`src/rtl/layeriomem_wrpacker_pkg.sv`:
```
// Shared types and constants for the layer-IO memory write packer.
// Geometry parameters, instruction / dfifo word layouts, FSM encodings.
package layeriomem_wrpacker_pkg;

    localparam int CLKDIV  = 4;
    localparam int DATA_W  = 64;
    localparam int DIGIT_W = 16;
    localparam int ADDR_W  = 14;
    localparam int DFIFO_W = DATA_W + DIGIT_W + ADDR_W;

    typedef logic [DIGIT_W-1:0] digit_t;
    typedef logic [ADDR_W-1:0]  addr_t;

    localparam digit_t CLKDIV_D = digit_t'(CLKDIV);

    // Field order matches instruc_d = {offset, stride_h, size_h, size_w}.
    typedef struct packed {
        digit_t offset;
        digit_t stride_h;
        digit_t size_h;
        digit_t size_w;
    } wr_instruc_t;

    typedef struct packed {
        logic [DATA_W-1:0] value;
        digit_t            addressmem_address;
        addr_t             addressmem_d;
    } wr_dfifo_d_t;

    localparam logic [1:0] ST_IDLE = 2'd0;
    localparam logic [1:0] ST_LOAD = 2'd1;
    localparam logic [1:0] ST_RUN  = 2'd2;
    localparam logic [1:0] ST_DONE = 2'd3;

    function automatic digit_t lane_popcount(input logic [CLKDIV-1:0] v);
        digit_t n;
        n = '0;
        for (int i = 0; i < CLKDIV; i++) begin
            n = n + digit_t'(v[i]);
        end
        return n;
    endfunction

endpackage

```
`src/rtl/layeriomem_wrpacker_if.sv`:
```
// Bus bundle of the write packer: instruction FIFO, input beat stream,
// per-lane dfifo push side and layer status. slave = packer, master = env.
interface layeriomem_wrpacker_if;
    import layeriomem_wrpacker_pkg::*;

    logic                      instruc_valid;
    logic [4*DIGIT_W-1:0]      instruc_d;
    logic                      instruc_rdreq;
    logic                      in_valid;
    logic [CLKDIV*DATA_W-1:0]  in_value;
    logic                      in_ready;
    logic [CLKDIV-1:0]         dfifo_full;
    logic [CLKDIV-1:0]         dfifo_wrreq;
    logic [CLKDIV*DFIFO_W-1:0] dfifo_d;
    logic                      wrote_layer;
    digit_t                    total_writes;

    modport slave (
        input  instruc_valid, instruc_d, in_valid, in_value, dfifo_full,
        output instruc_rdreq, in_ready, dfifo_wrreq, dfifo_d,
        output wrote_layer, total_writes
    );

    modport master (
        output instruc_valid, instruc_d, in_valid, in_value, dfifo_full,
        input  instruc_rdreq, in_ready, dfifo_wrreq, dfifo_d,
        input  wrote_layer, total_writes
    );

endinterface

```
`src/rtl/layeriomem_wr_addrgen.sv`:
```
// Per-beat address generator: w/h counters, row accumulators, lane masks.
// Ports: clk, resetn, load (capture instr), accept (advance), lane outputs, last_beat.
module layeriomem_wr_addrgen
    import layeriomem_wrpacker_pkg::*;
(
    input  logic                     clk,
    input  logic                     resetn,
    input  logic                     load,
    input  logic                     accept,
    input  wr_instruc_t              instr,
    output logic [CLKDIV-1:0]        lane_en,
    output digit_t [CLKDIV-1:0]      lane_idx,
    output addr_t [CLKDIV-1:0]       lane_addr,
    output logic                     last_beat
);

    digit_t size_w_q, size_w_d;
    digit_t size_h_q, size_h_d;
    digit_t stride_q, stride_d;
    digit_t w_q, w_d;
    digit_t h_q, h_d;
    digit_t row_idx_q, row_idx_d;
    digit_t row_base_q, row_base_d;
    logic   row_end;

    // One extra bit so w+CLKDIV never wraps near the top of the range.
    assign row_end   = ({1'b0, w_q} + {1'b0, CLKDIV_D}) >= {1'b0, size_w_q};
    assign last_beat = row_end && (h_q == size_h_q - digit_t'(1));

    always_comb begin
        size_w_d   = size_w_q;
        size_h_d   = size_h_q;
        stride_d   = stride_q;
        w_d        = w_q;
        h_d        = h_q;
        row_idx_d  = row_idx_q;
        row_base_d = row_base_q;
        if (load) begin
            size_w_d   = instr.size_w;
            size_h_d   = instr.size_h;
            stride_d   = instr.stride_h;
            w_d        = '0;
            h_d        = '0;
            row_idx_d  = '0;
            row_base_d = instr.offset;
        end else if (accept) begin
            if (row_end) begin
                w_d        = '0;
                h_d        = h_q + digit_t'(1);
                row_idx_d  = row_idx_q + size_w_q;
                row_base_d = row_base_q + stride_q;
            end else begin
                w_d = w_q + CLKDIV_D;
            end
        end
    end

    always_ff @(posedge clk) begin
        if (!resetn) begin
            size_w_q   <= '0;
            size_h_q   <= '0;
            stride_q   <= '0;
            w_q        <= '0;
            h_q        <= '0;
            row_idx_q  <= '0;
            row_base_q <= '0;
        end else begin
            size_w_q   <= size_w_d;
            size_h_q   <= size_h_d;
            stride_q   <= stride_d;
            w_q        <= w_d;
            h_q        <= h_d;
            row_idx_q  <= row_idx_d;
            row_base_q <= row_base_d;
        end
    end

    for (genvar i = 0; i < CLKDIV; i++) begin : g_lane
        localparam logic [DIGIT_W:0] OFF_X = (DIGIT_W + 1)'(i);
        localparam digit_t           OFF   = digit_t'(i);
        digit_t addr_full;

        assign lane_en[i]  = ({1'b0, w_q} + OFF_X) < {1'b0, size_w_q};
        assign lane_idx[i] = row_idx_q + w_q + OFF;
        assign addr_full   = row_base_q + w_q + OFF;
        // Physical address wraps modulo 2^ADDR_W.
        assign lane_addr[i] = addr_full[ADDR_W-1:0];
    end

endmodule

```
`src/rtl/layeriomem_wrpacker.sv`:
```
// Write-side producer for the layer-IO memory: FSM, handshake, dfifo regs.
// Ports: clk, resetn (sync, active-low), bus (layeriomem_wrpacker_if.slave).
// Option LAYERIOMEM_WRPACKER_COUNT_EN: total_writes counter + count check.
module layeriomem_wrpacker
    import layeriomem_wrpacker_pkg::*;
(
    input logic                  clk,
    input logic                  resetn,
    layeriomem_wrpacker_if.slave bus
);

    logic [1:0]               state_q, state_d;
    wr_instruc_t              instr_in;
    logic                     load;
    logic                     in_ready;
    logic                     accept;
    logic                     last_beat;
    logic                     size_zero;
    logic [CLKDIV-1:0]        lane_en;
    digit_t [CLKDIV-1:0]      lane_idx;
    addr_t [CLKDIV-1:0]       lane_addr;
    logic [CLKDIV-1:0]        wrreq_q, wrreq_d;
    wr_dfifo_d_t [CLKDIV-1:0] dout_q, dout_d;

    assign instr_in  = wr_instruc_t'(bus.instruc_d);
    assign load      = (state_q == ST_LOAD);
    assign size_zero = (instr_in.size_w == '0) || (instr_in.size_h == '0);
    // A beat is only taken when every lane has room, keeping lanes in lockstep.
    assign in_ready  = (state_q == ST_RUN) && !(|bus.dfifo_full);
    assign accept    = bus.in_valid && in_ready;

    layeriomem_wr_addrgen u_addrgen (
        .clk       (clk),
        .resetn    (resetn),
        .load      (load),
        .accept    (accept),
        .instr     (instr_in),
        .lane_en   (lane_en),
        .lane_idx  (lane_idx),
        .lane_addr (lane_addr),
        .last_beat (last_beat)
    );

    always_comb begin
        state_d = state_q;
        unique case (state_q)
            ST_IDLE: if (bus.instruc_valid) state_d = ST_LOAD;
            ST_LOAD: state_d = size_zero ? ST_DONE : ST_RUN;
            ST_RUN:  if (accept && last_beat) state_d = ST_DONE;
            ST_DONE: state_d = ST_IDLE;
            default: state_d = ST_IDLE;
        endcase
    end

    always_comb begin
        wrreq_d = accept ? lane_en : '0;
        dout_d  = dout_q;
        if (accept) begin
            for (int i = 0; i < CLKDIV; i++) begin
                dout_d[i].value              = bus.in_value[i*DATA_W +: DATA_W];
                dout_d[i].addressmem_address = lane_idx[i];
                dout_d[i].addressmem_d       = lane_addr[i];
            end
        end
    end

    always_ff @(posedge clk) begin
        if (!resetn) begin
            state_q <= ST_IDLE;
            wrreq_q <= '0;
            dout_q  <= '0;
        end else begin
            state_q <= state_d;
            wrreq_q <= wrreq_d;
            dout_q  <= dout_d;
        end
    end

    assign bus.instruc_rdreq = load;
    assign bus.in_ready      = in_ready;
    assign bus.dfifo_wrreq   = wrreq_q;
    assign bus.dfifo_d       = dout_q;
    assign bus.wrote_layer   = (state_q == ST_DONE);

`ifdef LAYERIOMEM_WRPACKER_COUNT_EN
    digit_t total_q, total_d;
    digit_t expect_q, expect_d;
    logic   err_q, err_d;

    // The final beat's pushes are visible in DONE, so compare the next count.
    always_comb begin
        total_d  = total_q;
        expect_d = expect_q;
        err_d    = err_q;
        if (load) begin
            total_d  = '0;
            expect_d = instr_in.size_w * instr_in.size_h;
        end else begin
            total_d = total_q + lane_popcount(wrreq_q);
        end
        if ((state_q == ST_DONE) && (total_d != expect_q)) err_d = 1'b1;
    end

    always_ff @(posedge clk) begin
        if (!resetn) begin
            total_q  <= '0;
            expect_q <= '0;
            err_q    <= 1'b0;
        end else begin
            total_q  <= total_d;
            expect_q <= expect_d;
            err_q    <= err_d;
        end
    end

    assign bus.total_writes = total_q;

    a_count_ok: assert property (@(posedge clk) disable iff (!resetn) !err_q);
`else
    assign bus.total_writes = '0;
`endif

endmodule

```
`src/flat_wrapper.sv`:
```
// flat-port wrapper written by rule: the top's interface ports become plain ports
module layeriomem_wrpacker_flat import layeriomem_wrpacker_pkg::*;
  (clk, resetn, bus_instruc_valid, bus_instruc_d, bus_in_valid, bus_in_value, bus_dfifo_full, bus_instruc_rdreq, bus_in_ready, bus_dfifo_wrreq, bus_dfifo_d, bus_wrote_layer, bus_total_writes);
  layeriomem_wrpacker_if bus_i ();
  input logic clk;
  input logic resetn;
  input wire logic [$bits(bus_i.instruc_valid)-1:0] bus_instruc_valid;
  input wire logic [$bits(bus_i.instruc_d)-1:0] bus_instruc_d;
  input wire logic [$bits(bus_i.in_valid)-1:0] bus_in_valid;
  input wire logic [$bits(bus_i.in_value)-1:0] bus_in_value;
  input wire logic [$bits(bus_i.dfifo_full)-1:0] bus_dfifo_full;
  output wire logic [$bits(bus_i.instruc_rdreq)-1:0] bus_instruc_rdreq;
  output wire logic [$bits(bus_i.in_ready)-1:0] bus_in_ready;
  output wire logic [$bits(bus_i.dfifo_wrreq)-1:0] bus_dfifo_wrreq;
  output wire logic [$bits(bus_i.dfifo_d)-1:0] bus_dfifo_d;
  output wire logic [$bits(bus_i.wrote_layer)-1:0] bus_wrote_layer;
  output wire logic [$bits(bus_i.total_writes)-1:0] bus_total_writes;
  assign bus_i.instruc_valid = bus_instruc_valid;
  assign bus_i.instruc_d = bus_instruc_d;
  assign bus_i.in_valid = bus_in_valid;
  assign bus_i.in_value = bus_in_value;
  assign bus_i.dfifo_full = bus_dfifo_full;
  assign bus_instruc_rdreq = bus_i.instruc_rdreq;
  assign bus_in_ready = bus_i.in_ready;
  assign bus_dfifo_wrreq = bus_i.dfifo_wrreq;
  assign bus_dfifo_d = bus_i.dfifo_d;
  assign bus_wrote_layer = bus_i.wrote_layer;
  assign bus_total_writes = bus_i.total_writes;
  layeriomem_wrpacker u_core (.clk(clk), .resetn(resetn), .bus(bus_i));
endmodule
```
`config.mk`:
```
export PLATFORM = asap7
export DESIGN_NAME = layeriomem_wrpacker_flat
export DESIGN_NICKNAME = d
export VERILOG_FILES = /design/src/rtl/layeriomem_wrpacker_pkg.sv /design/src/rtl/layeriomem_wrpacker_if.sv /design/src/rtl/layeriomem_wr_addrgen.sv /design/src/rtl/layeriomem_wrpacker.sv /design/src/flat_wrapper.sv
export SDC_FILE = /design/constraint.sdc
export NUM_CORES = 1
export LEC_CHECK = 0
export BUFFER_PORTS_ARGS = -buffer_cell BUFx2_ASAP7_75t_R
export CAP_MARGIN = 5
export CORE_MARGIN = 2
export CORE_UTILIZATION = 52
export CORNER = BC
export CTS_BUF_LIST = BUFx8_ASAP7_75t_R BUFx16f_ASAP7_75t_R
export CTS_CLUSTER_SIZE = 14
export DETAILED_ROUTE_END_ITERATION = 6
export GPL_ROUTABILITY_DRIVEN = 0
export HOLD_SLACK_MARGIN = 6.0
export PLACE_DENSITY_LB_ADDON = 0.05
export SYNTH_ARGS = -nofsm -noshare
export SYNTH_HDL_FRONTEND = slang
export SYNTH_SLANG_ARGS = --single-unit
```
`constraint.sdc`:
```
# times in ps, capacitances in fF
create_clock -name clk -period 470 [get_ports clk]
set_clock_uncertainty 15 [all_clocks]
set_input_delay 94 -clock clk [delete_from_list [all_inputs] [get_ports clk]]
set_output_delay 94 -clock clk [all_outputs]
set_load 0.5 [all_outputs]
```
* Word-level counts from Yosys, hierarchy flattened *
Index checks and enable logic that the tools add are counted.

cells by class
  add/subtract/negate cells = 17
  $mul = 0
  divide/modulo/power cells = 0
  magnitude comparators = 5
  equal/unequal tests = 6
  shift-type cells = 0
  multiplexer cells = 8
  bitwise operators = 1
  reduce and logical (&&, ||, !) cells = 17

operator list
  operator                                                               count
  16-bit two-way mux                                                     4
  17-bit by 16-bit < comparator with 1-bit output                        3
  16-bit adder                                                           3
  16-bit by 2-bit adder with 17-bit output (second input constant)       2
  16-bit by 1-bit adder with 16-bit output (second input constant)       2
  16-bit by 2-bit adder with 16-bit output (second input constant)       2
  16-bit zero test                                                       2
  14-bit by 2-bit adder with 14-bit output (second input constant)       2
  16-bit by 1-bit adder with 17-bit output (second input constant)       1
  16-bit by 3-bit adder with 17-bit output (second input constant)       1
  17-bit by 16-bit >= comparator with 1-bit output                       1
  16-bit by 3-bit adder with 16-bit output (second input constant)       1
  16-bit == test                                                         1
  16-bit < comparator                                                    1
  16-bit by 1-bit subtractor with 16-bit output (second input constant)  1
  14-bit by 1-bit adder with 14-bit output (second input constant)       1
  14-bit adder                                                           1
  2-bit one-hot mux with 4 select lines                                  1
  2-bit AND reduction                                                    4
  2-bit == test (second input constant)                                  2
  1-bit logical AND                                                      4
  2-bit two-way mux                                                      2
  2-bit != test (second input constant)                                  2
  2-bit nonzero test                                                     2
  8 further kinds                                                        8

storage, ports and cells
  bits in registers = 494
  latch bits = 0
  RAM bits = 0
  bits in read-only memories = 0
  input bits = 328
  output and inout port bits = 399
  logic and storage cells = 75
  memories = 0

* Logic depth before layout (Yosys ltp) *
Gate-level depths: netlist of the first run.

  depth in word-level cells = 7
  gate-level depth with buffers = 17
  mapped depth without buffers = 16

* By module *
Synthesis of the first run repeated with hierarchy kept, for this count alone.

unflattened totals
  cell total of the unflattened synthesis = 2,932
  area, all modules = 374.896 sq um

modules (own cells, without submodules)
  module                 times used  cells each  area each (sq um)  sequential area each (sq um)
  layeriomem_wrpacker    1           1,690       223.089            111.391
  layeriomem_wr_addrgen  1           1,242       151.807            30.910

* Worst setup path before layout of the first run *
OpenSTA, ideal clock, no wires.

  path type = reg-to-reg
  start = reg u_core.u_addrgen.row_base_q[0]
  end = reg u_core.u_addrgen.row_base_q[12]
  library setup time = 15.1 ps
  arrival = 365.8 ps
  data required time = 439.9 ps
  path slack = 74.1 ps
  stages on the path, launching flop included = 18
  path buffers = 1
  period minus slack after synthesis = 395.9 ps
  cell sequence = DFFHQNx1 -> BUFx2 -> NOR2x1 -> FAx1 -> INVx1 -> FAx1 -> INVx1 -> FAx1 -> MAJx2 -> MAJx2 -> MAJx2 -> MAJx2 -> MAJx2 -> MAJx2 -> MAJx2 -> MAJx2 -> AND4x1 -> OA31x2

on the way
  word-level cells in the longest chain between the ends = 4

RTL lines
  what                    line                         RTL
  from (decl)             layeriomem_wr_addrgen.sv:23  digit_t row_base_q, row_base_d;
  from (signal assigned)  layeriomem_wr_addrgen.sv:74  row_base_q <= row_base_d;
  16-bit adder            layeriomem_wr_addrgen.sv:51  row_base_d = row_base_q + stride_q;
  16-bit two-way mux      layeriomem_wr_addrgen.sv:47  if (row_end) begin
  16-bit two-way mux      layeriomem_wr_addrgen.sv:46  end else if (accept) begin
  16-bit two-way mux      layeriomem_wr_addrgen.sv:38  if (load) begin

No other way between the ends. The select of a mux whose other input is x is not followed.
A chain may end at the register's enable or synchronous reset.

==> results of run 1 <==
layer usage:
| metal | share of wire (%) | vias up | GRT usage, % |
|---|---|---|---|
| M2 | 35 | 15045 | 27.6 |
| M6 | 0.018 | 0 | 0 |
| M4 | 13 | 506 | 7.36 |
| M1 | - | 10589 | - |
| M7 | 0 | - | 0 |
| M3 | 46 | 1857 | 26.4 |
| M5 | 6.1 | 10 | 4.36 |
flip-flops by register name, indices dropped and copies added, names as in the netlist, 4 cells and up:
signal,cells
u_core.u_addrgen.row_base_q,14
u_core.u_addrgen.size_h_q,16
u_core.u_addrgen.h_q,16
u_core.bus.dfifo_d,372
u_core.u_addrgen.stride_q,14
u_core.u_addrgen.row_idx_q,16
u_core.u_addrgen.size_w_q,16
u_core.u_addrgen.w_q,14
u_core.bus.dfifo_wrreq,4
stage by stage:
stage / hold slack, ps / util, % / power [mW]
after CTS: 18.1 / 61.3 / 3.42
after detailed placement: 20.6 / 59.3 / 2.09
final: 20.9 / 61.3 / 3.41
after global routing: 18.0 / 61.3 / 3.48
after global placement: 20.4 / 59.3 / 2.08
after floorplan: 19.4 / - / 2.00
layout make-up:
| cell class | count | area [um2] | share of cell area [%] |
|---|---|---|---|
| clock buffer | 41 | 12.4 | 2.93 |
| tie | 17 | 0.744 | 0.175 |
| multi-input combinational | 1686 | 187 | 43.9 |
| clock inverter | 3 | 0.977 | 0.230 |
| timing repair buffer | 745 | 55.4 | 13.1 |
| tap | 243 | 7.09 | 1.67 |
| inverter | 462 | 20.2 | 4.76 |
| sequential | 484 | 141 | 33.2 |
power by group through the flow:
| stage | Clock (mW) | Sequential [mW] | Combinational, mW |
|---|---|---|---|
| final | 1.37 | 1.65 | 0.399 |
| after global routing | 1.42 | 1.65 | 0.414 |
| after CTS | 1.38 | 1.65 | 0.397 |
| after detailed placement | 0 | 1.69 | 0.395 |
| after global placement | 0 | 1.69 | 0.391 |
| after floorplan | 0 | 1.66 | 0.336 |
Yosys cell counts, drive strengths merged (6+ instances only):
library cell,n,area share (%)
DFFHQN,484,39
INV,462,5.5
OA211,397,13
OR2,338,8.1
BUF,242,5.1
XNOR2,109,4.8
OR3,93,2.2
NAND2,90,2.2
AO21,82,2.0
AND2,71,1.7
AND3,69,1.7
XOR2,59,2.6
MAJ,47,1.7
NOR2,45,1.1
OAI21,45,1.4
OA21,36,1.0
OR4,32,0.90
OAI22,31,1.2
AOI21,25,0.80
AO32,17,0.55
AND4,12,0.33
OR5,9,0.29
AO221,8,0.32
AO22,8,0.29
OA22,8,0.32
OA31,8,0.48
AND5,7,0.27
AOI211,7,0.33
FA,6,0.33
cells by family after synthesis:
logic type               share of synthesized area (%)
flip-flops                                        38.5
XOR/XNOR                                          7.36
adder cells (fa/ha/maj)                           2.02
other                                           0.0239
AND/OR/NAND/NOR                                   19.2
AO/OA/AOI/OAI                                     22.3
buffers and inverters                             10.6
worst min-delay path by stage:
stage | cells past startpoint | slack, ps | to | startpoint
finish | 1 | 21 | u_core.bus.dfifo_d[284]$_SDFFE_PN0P_ | u_core.bus.dfifo_d[284]$_SDFFE_PN0P_
global route | 2 | 18 | u_core.bus.dfifo_d[60]$_SDFFE_PN0P_ | bus_in_value[30]
CTS | 2 | 18 | u_core.bus.dfifo_d[82]$_SDFFE_PN0P_ | bus_in_value[52]
detailed placement | 1 | 21 | u_core.bus.dfifo_d[97]$_SDFFE_PN0P_ | u_core.bus.dfifo_d[97]$_SDFFE_PN0P_
global placement | 1 | 20 | u_core.bus.dfifo_d[97]$_SDFFE_PN0P_ | u_core.bus.dfifo_d[97]$_SDFFE_PN0P_
floorplan | 1 | 19 | u_core.bus.dfifo_d[107]$_SDFFE_PN0P_ | u_core.bus.dfifo_d[107]$_SDFFE_PN0P_
worst reg2reg max path, stage delays in order (launching register included):
cell,delay [ps]
DFFHQNx1,39
BUFx3,29
FAx1,127
NAND2x1,27
OR4x1,40
OR4x1,45
OR3x1,32
AO21x1,18
OA211x2,26
==> results.py, run 1 <==
metrics = {
    "worst_setup_path": {
        "critPathBufInv": 1,
        "cp.arrival_ps": 455,
        "cp-endpoint": "u_core.bus.dfifo_d[216]$_SDFFE_PN0P_",
        "worst-path-stages": 8,
        "r2r_end": "u_core.bus.dfifo_d[216]$_SDFFE_PN0P_",
        "crit_chain": "BUFx3 -> FAx1 -> NAND2x1 -> OR4x1 -> OR4x1 -> OR3x1 -> AO21x1 -> OA211x2",
        "critPathLaunchType": "register",
        "crit_path_start": "u_core.u_addrgen.w_q[2]$_SDFFE_PP0P_",
        "cpMostUsedCell": "OR4x1",
        "reg2reg_depth": 8,
        "required_ps": 521,
        "rr_startpoint": "u_core.u_addrgen.w_q[2]$_SDFFE_PP0P_",
        "critPathMaxStageDelay_ps": 124,
        "critical_path_class": "register to register",
        "cp_max_fo": 16,
        "end_kind": "register",
        "cp_top_family": "simple AND/OR/NAND/NOR gates",
        "cp_slowest_cell": "FAx1",
        "r2r_slack_ps": 66,
    },
    "yosys": {
        "avgSynthCellArea_um2": 0.127,
        "syn_inst": 2876,
        "ys_seq_area_share_pct": 38.5,
        "ys.warnings.count": 1,
        "syn_area_um2": 366,
        "post_synth_num_cell_types": 53,
        "yosys_most_used_dff": "DFFHQNx1",
        "synth_async_sr_flop_share_pct": 0,
        "synth-seq-cells": 484,
    },
    "routing": {
        "postRouteAntennaNets": 0,
        "wl_m2_um": 3820,
        "wirelength_um": 11000,
        "wl_m4_um": 1480,
        "drt_iter0_markers": 780,
        "wl_per_cell_um": 2.99,
        "firstDrtPassIters": 4,
        "drc": 0,
        "vias": 28007,
        "wl_m3_um": 5050,
        "viasPerCell": 7.61,
    },
    "sta": {
        "finalHoldViolCount": 0,
        "grt_setup_unrepaired": "no",
        "fmax_ghz": 2.48,
        "drv_slew": 0,
        "tightest_slew_ps": 288,
        "finalWorstSetupSlack_ps": 66.1,
        "setup_viol_count_final": 0,
        "period_share_pct": 85.9,
        "layout_min_cycle_time_ps": 404,
        "slew_headroom_pct": 10.0,
        "fin_tns_setup_ps": 0,
    },
    "placed_design": {
        "io_buffers": 706,
        "dpl.cell_count": 3637,
        "dp_hpwl_um": 8570,
        "pre_cts_slack_ps": 64.8,
        "placed_area_um2": 411,
    },
    "floorplan": {
        "die_area_um2": 933,
        "rows": 97,
        "core_area_um2": 693,
        "ios": 727,
        "die_w_um": 30.5,
        "initial_core_util_pct": 52.9,
        "fp.dieH_um": 30.5,
    },
    "power": {
        "power_frac_seq_pct": 48.3,
        "power_leakage_nw": 305,
        "clockPowerShare_pct": 40.0,
        "p_sw_share_pct": 24.3,
        "power_density_nw_per_um2": 8040,
        "combPwrFrac_pct": 11.7,
        "p_sw_uw": 830,
        "irDropWorstVdd_v": 0.00650,
        "p_int_mw": 2.58,
    },
    "cts": {
        "cts_setup_buffers": 0,
        "cts_sinks": 484,
        "clock-root-buffer": "BUFx8",
        "cts_resized": 0,
        "cts_buffer_depth": 3,
        "hold_buffers": 0,
        "clk_latency_ps": 76,
        "ctsHtreeMaxLevel": 2,
        "path_clk_slew_ps": 10,
        "cts_made_buffers": 40,
        "cts_tree": "done",
    },
    "cells_and_area": {
        "final_common_cell": "BUFx2",
        "layout.cells.non_filler": 3681,
        "num_antenna_cells": 0,
        "nets": 3770,
        "drive_above_1_share_pct": 54.7,
        "fin_area_um2": 425,
        "final_cell_mix": "705 x BUFx2, 484 x DFFHQNx1, 462 x INVx1",
        "n_fill_cell": 3810,
        "syn2layout_area_growth_pct": 15.9,
    },
    "global_routing": {
        "globalRouteOverflowTotal": 0,
        "grt_max_degree": 113,
        "grt_use_total_pct": 13.4,
        "grt_pass1_wl_um": 15700,
        "grt_pass1_vias": 24891,
    },
    "flow_run": {
        "max_cap_viol_count": 0,
    },
    "status": {
        "run_status": "completed",
    },
    "hold_path": {
        "hold_path_class": "register to register",
    },
}
Power figures use the tool's default switching activity.
==> inputs of run 2 (changes only) <==
- CORE_ASPECT_RATIO: unset -> 1.1
==> run 2 against run 1 <==
  * Clock-buffer cell count is 1 lower
  * Worst hold slack worse by 0.19 ps
  * Largest cell class unchanged
  * Critical endpoint is now u_core.state_q[0]$_SDFFE_PN0P_
  * Register-to-register slack worse by 4 ps
  * Die area hardly changed
==> results.py, run 2 (synthesis gave the netlist of run 1 again) <==
metrics = {
    "status": {
        "run_status": "completed",
    },
    "worst_setup_path": {
        "cp.arrival_ps": 461,
        "crit_path_start": "u_core.u_addrgen.w_q[6]$_SDFFE_PP0P_",
        "crit_chain": "OR5x1 -> BUFx3 -> XNOR2x2 -> AND2x2 -> OR3x1 -> OA211x2 -> AND5x1 -> AOI21x1 -> BUFx3 -> INVx1 -> AO21x1 -> OA211x2",
        "cp_max_fo": 26,
        "required_ps": 523,
        "r2r_end": "u_core.state_q[0]$_SDFFE_PN0P_",
        "worst-path-stages": 12,
        "critPathBufInv": 3,
        "reg2reg_depth": 12,
        "critPathMaxStageDelay_ps": 62,
        "r2r_slack_ps": 63,
        "cp-endpoint": "u_core.state_q[0]$_SDFFE_PN0P_",
        "rr_startpoint": "u_core.u_addrgen.w_q[6]$_SDFFE_PP0P_",
        "end_kind": "register",
        "cp_top_family": "simple AND/OR/NAND/NOR gates",
        "critical_path_class": "register to register",
        "cp_slowest_cell": "OR5x1",
        "critPathLaunchType": "register",
    },
    "placed_design": {
        "placed_area_um2": 411,
        "io_buffers": 706,
        "dp_hpwl_um": 8680,
        "dpl.cell_count": 3649,
        "pre_cts_slack_ps": 61.4,
    },
    "power": {
        "power_density_nw_per_um2": 7960,
        "power_frac_seq_pct": 48.9,
        "p_sw_share_pct": 24.2,
        "irDropWorstVdd_v": 0.00464,
        "combPwrFrac_pct": 11.7,
        "p_int_mw": 2.56,
        "clockPowerShare_pct": 39.4,
        "p_sw_uw": 818,
        "power_leakage_nw": 303,
    },
    "sta": {
        "layout_min_cycle_time_ps": 407,
        "setup_viol_count_final": 0,
        "fin_tns_setup_ps": 0,
        "fmax_ghz": 2.45,
        "finalHoldViolCount": 0,
        "period_share_pct": 86.7,
        "drv_slew": 0,
        "finalWorstSetupSlack_ps": 62.6,
        "grt_setup_unrepaired": "no",
        "slew_headroom_pct": 11.5,
        "tightest_slew_ps": 283,
    },
    "hold_path": {
        "hold_path_class": "register to register",
    },
    "cells_and_area": {
        "nets": 3769,
        "largest_reg_flops": 372,
        "layout.cells.non_filler": 3692,
        "syn2layout_area_growth_pct": 15.7,
        "num_antenna_cells": 0,
        "fin_area_um2": 424,
        "drive_above_1_share_pct": 54.7,
        "final_cell_mix": "705 x BUFx2, 484 x DFFHQNx1, 462 x INVx1",
        "final_common_cell": "BUFx2",
    },
    "floorplan": {
        "rows": 102,
        "die_w_um": 29.3,
        "initial_core_util_pct": 52.8,
        "fp.dieH_um": 31.8,
        "core_area_um2": 695,
        "ios": 727,
        "die_area_um2": 933,
    },
    "flow_run": {
        "max_cap_viol_count": 0,
    },
    "cts": {
        "cts_tree": "done",
        "cts_setup_buffers": 0,
        "ctsHtreeMaxLevel": 2,
        "path_clk_slew_ps": 13,
        "cts_made_buffers": 40,
        "hold_buffers": 0,
        "clock-root-buffer": "BUFx8",
        "cts_sinks": 484,
        "cts_buffer_depth": 3,
        "clk_latency_ps": 74,
        "cts_resized": 0,
    },
    "routing": {
        "drc": 0,
        "firstDrtPassIters": 4,
        "viasPerCell": 7.56,
        "wl_per_cell_um": 3.01,
        "postRouteAntennaNets": 0,
        "vias": 27928,
        "drt_iter0_markers": 653,
        "wirelength_um": 11100,
    },
    "global_routing": {
        "grt_pass1_wl_um": 15800,
        "grt_use_total_pct": 13.6,
        "grt_max_degree": 142,
        "grt_pass1_vias": 24704,
        "globalRouteOverflowTotal": 0,
    },
}
[run 2: cell types whose count changed in the layout (fill, tap and decap cells not counted), sizes merged]
cell	change
CKINVDC	-1
BUF	-2
INV	+1
[run 2: final cells by class]
type / instances / area (um2)
fill: 3782 / 271
multi-input combinational: 1686 / 187
sequential: 484 / 141
timing repair buffer: 744 / 55.1
inverter: 462 / 20.2
clock buffer: 40 / 12.1
tap: 256 / 7.46
tie: 17 / 0.744
clock inverter: 3 / 0.627
[run 2: worst min-delay path by stage]
| stage | startpoint | to | depth (start not counted) |
|---|---|---|---|
| after floorplan | u_core.bus.dfifo_d[107]$_SDFFE_PN0P_ | u_core.bus.dfifo_d[107]$_SDFFE_PN0P_ | 1 |
| after global placement | u_core.bus.dfifo_d[206]$_SDFFE_PN0P_ | u_core.bus.dfifo_d[206]$_SDFFE_PN0P_ | 1 |
| after detailed placement | u_core.bus.dfifo_d[2]$_SDFFE_PN0P_ | u_core.bus.dfifo_d[2]$_SDFFE_PN0P_ | 1 |
| after CTS | bus_instruc_d[20] | u_core.u_addrgen.size_h_q[4]$_SDFFE_PN0P_ | 2 |
| after global routing | bus_in_value[179] | u_core.bus.dfifo_d[269]$_SDFFE_PN0P_ | 2 |
| final | u_core.bus.dfifo_d[304]$_SDFFE_PN0P_ | u_core.bus.dfifo_d[304]$_SDFFE_PN0P_ | 1 |
[run 2: power groups by stage]
stage                     Sequential (mW)  Combinational, mW  Clock, mW
after floorplan                      1.66              0.336          0
after global placement               1.69              0.389          0
after detailed placement             1.69              0.393          0
after CTS                            1.65              0.395       1.34
after global routing                 1.65              0.412       1.39
final                                1.65              0.397       1.33
[run 2: metrics by stage]
| stage | util (%) | hold WS (ps) | total power [mW] |
|---|---|---|---|
| after floorplan | - | 19.4 | 2.00 |
| after global placement | 59.2 | 20.4 | 2.08 |
| after detailed placement | 59.2 | 20.5 | 2.09 |
| after CTS | 61.0 | 20.4 | 3.38 |
| after global routing | 61.0 | 19.9 | 3.45 |
| final | 61.0 | 20.7 | 3.38 |
[run 2: metal layers]
metal / track usage, % / up-vias / wire length, um / share of wire, %
M4: 8.78 / 478 / 1720 / 15
M2: 27.2 / 14897 / 3730 / 34
M7: 0 / - / 0 / 0
M5: 4.38 / 2 / 703 / 6.3
M1: - / 10589 / - / -
M3: 26.4 / 1962 / 4960 / 45
M6: 0 / 0 / 0 / 0
==> inputs of run 3 (changes only) <==
- CELL_PAD_IN_SITES_DETAIL_PLACEMENT: unset -> 1
- CELL_PAD_IN_SITES_GLOBAL_PLACEMENT: unset -> 1
- CORE_UTILIZATION: 52 -> 42
==> run 3 against run 2 <==
  * Combinational power up 1%
  * Core utilization decreased by 12 points
  * Clock-buffer cell count is 1 higher
  * Setup slack got worse by 0.64 ps
  * Total power increased by 0.92%
  * Die area grew 21%
  * Fmax fell by 0.16%
  * Non-clock buffer count up 7
  * Sequential share of layout area fell by 0.15 points
  * First-iteration DRC count shrank 8.0%
  * Critical path depth decreased by 4
  * Critical endpoint is now u_core.bus.dfifo_d[216]$_SDFFE_PN0P_
==> results.py, run 3 (synthesis gave the netlist of run 1 again) <==
metrics = {
    "status": {
        "run_status": "completed",
    },
    "placed_design": {
        "dp_hpwl_um": 9370,
        "placed_area_um2": 413,
        "io_buffers": 706,
    },
    "hold_path": {
        "hold_path_class": "register to register",
        "min_path_cells": 1,
    },
    "sta": {
        "fin_hold_ws_ps": 21.0,
        "tightest_slew_ps": 266,
        "drv_slew": 0,
        "finalHoldViolCount": 0,
        "setup_viol_count_final": 0,
        "period_share_pct": 86.8,
        "fin_tns_setup_ps": 0,
        "fmax_ghz": 2.45,
        "grt_setup_unrepaired": "no",
        "layout_min_cycle_time_ps": 408,
        "slew_headroom_pct": 16.8,
    },
    "floorplan": {
        "rows": 114,
        "die_area_um2": 1130,
        "die_w_um": 32.2,
        "core_area_um2": 864,
        "ios": 727,
        "fp.dieH_um": 35.0,
        "initial_core_util_pct": 42.4,
    },
    "cells_and_area": {
        "syn2layout_area_growth_pct": 16.2,
        "fin_area_um2": 426,
        "final_cell_mix": "705 x BUFx2, 484 x DFFHQNx1, 462 x INVx1",
        "drive_above_1_share_pct": 54.8,
        "num_antenna_cells": 0,
        "nets": 3776,
        "largest_reg_flops": 372,
        "utilization_pct": 49.3,
        "final_common_cell": "BUFx2",
    },
    "worst_setup_path": {
        "end_kind": "register",
        "critPathMaxStageDelay_ps": 125,
        "rr_startpoint": "u_core.u_addrgen.w_q[2]$_SDFFE_PP0P_",
        "critical_path_class": "register to register",
        "cp-endpoint": "u_core.bus.dfifo_d[216]$_SDFFE_PN0P_",
        "reg2reg_depth": 8,
        "crit_path_start": "u_core.u_addrgen.w_q[2]$_SDFFE_PP0P_",
        "cp.arrival_ps": 460,
        "critPathLaunchType": "register",
        "critPathBufInv": 1,
        "r2r_end": "u_core.bus.dfifo_d[216]$_SDFFE_PN0P_",
        "cp_max_fo": 16,
        "cpMostUsedCell": "OR4x1",
        "cp_top_family": "simple AND/OR/NAND/NOR gates",
        "required_ps": 522,
        "crit_chain": "BUFx3 -> FAx1 -> NAND2x1 -> OR4x1 -> OR4x1 -> OR3x1 -> AO21x1 -> OA211x2",
        "r2r_slack_ps": 62,
        "worst-path-stages": 8,
        "cp_slowest_cell": "FAx1",
    },
    "power": {
        "p_sw_uw": 830,
        "clockPowerShare_pct": 39.9,
        "combPwrFrac_pct": 11.8,
        "irDropWorstVdd_v": 0.00356,
        "p_sw_share_pct": 24.4,
        "p_int_mw": 2.58,
        "power_leakage_nw": 305,
        "power_density_nw_per_um2": 8000,
        "power_frac_seq_pct": 48.4,
    },
    "cts": {
        "path_clk_slew_ps": 11,
        "cts_sinks": 484,
        "cts_resized": 0,
        "cts_tree": "done",
        "ctsHtreeMaxLevel": 2,
        "cts_buffer_depth": 3,
        "cts_setup_buffers": 0,
        "clk_latency_ps": 75,
        "hold_buffers": 0,
        "cts_made_buffers": 40,
        "clock-root-buffer": "BUFx8",
    },
    "global_routing": {
        "grt_pass1_wl_um": 16900,
        "grt_use_total_pct": 12.1,
        "grt_max_degree": 163,
        "globalRouteOverflowTotal": 0,
        "grt_pass1_vias": 26078,
    },
    "flow_run": {
        "max_cap_viol_count": 0,
    },
    "routing": {
        "drt_iter0_markers": 601,
        "firstDrtPassIters": 4,
        "viasPerCell": 7.42,
        "vias": 27663,
        "drc": 0,
        "wl_per_cell_um": 3.19,
        "wirelength_um": 11900,
        "postRouteAntennaNets": 0,
    },
}
run 3: changes by cell type in the layout (fill, tap and decap cells not counted), sizes merged:
| cell | previous run | this run |
|---|---|---|
| CKINVDC | 1 | 0 |
| BUF | 784 | 792 |
| INV | 464 | 465 |
run 3: worst min path at each step:
stage,slack [ps],end,startpoint
4_1_cts,18,u_core.u_addrgen.stride_q[12]$_SDFFE_PN0P_,bus_instruc_d[44]
2_1_floorplan,19,u_core.bus.dfifo_d[107]$_SDFFE_PN0P_,u_core.bus.dfifo_d[107]$_SDFFE_PN0P_
3_3_place_gp,20,u_core.bus.dfifo_d[111]$_SDFFE_PN0P_,u_core.bus.dfifo_d[111]$_SDFFE_PN0P_
6_report,21,u_core.bus.dfifo_d[107]$_SDFFE_PN0P_,u_core.bus.dfifo_d[107]$_SDFFE_PN0P_
3_5_place_dp,20,u_core.bus.dfifo_d[206]$_SDFFE_PN0P_,u_core.bus.dfifo_d[206]$_SDFFE_PN0P_
5_1_grt,19,u_core.u_addrgen.stride_q[11]$_SDFFE_PN0P_,bus_instruc_d[43]
run 3: area by class of cell:
class                      count  area [um2]
clock inverter                 3       0.394
multi-input combinational   1686         187
tie                           17       0.744
fill                        5950         438
clock buffer                  41        12.4
tap                          286        8.34
inverter                     462        20.2
sequential                   484         141
timing repair buffer         751        56.1
run 3: power groups by stage:
stage / logic, mW / clock network [mW] / registers (mW)
6_report: 0.401 / 1.36 / 1.65
5_1_grt: 0.418 / 1.42 / 1.65
4_1_cts: 0.401 / 1.37 / 1.65
3_5_place_dp: 0.399 / 0 / 1.69
3_3_place_gp: 0.394 / 0 / 1.69
2_1_floorplan: 0.336 / 0 / 1.66
run 3: layer usage:
metal	track usage (%)	wire, um	vias to the layer above
M3	24.4	5510	1480
M7	0	0	-
M5	3.96	691	6
M2	23.4	4100	15082
M6	0	0	0
M1	-	-	10600
M4	7.89	1590	495
run 3: through the flow:
stage          power, mW  setup slack (ps)  instances
4_1_cts             3.42              62.9       3729
3_3_place_gp        2.09              66.8       3685
2_1_floorplan       2.00              74.1       2891
5_1_grt             3.48              47.8       3730
6_report            3.41              61.9       3730
3_5_place_dp        2.09              61.0       3685
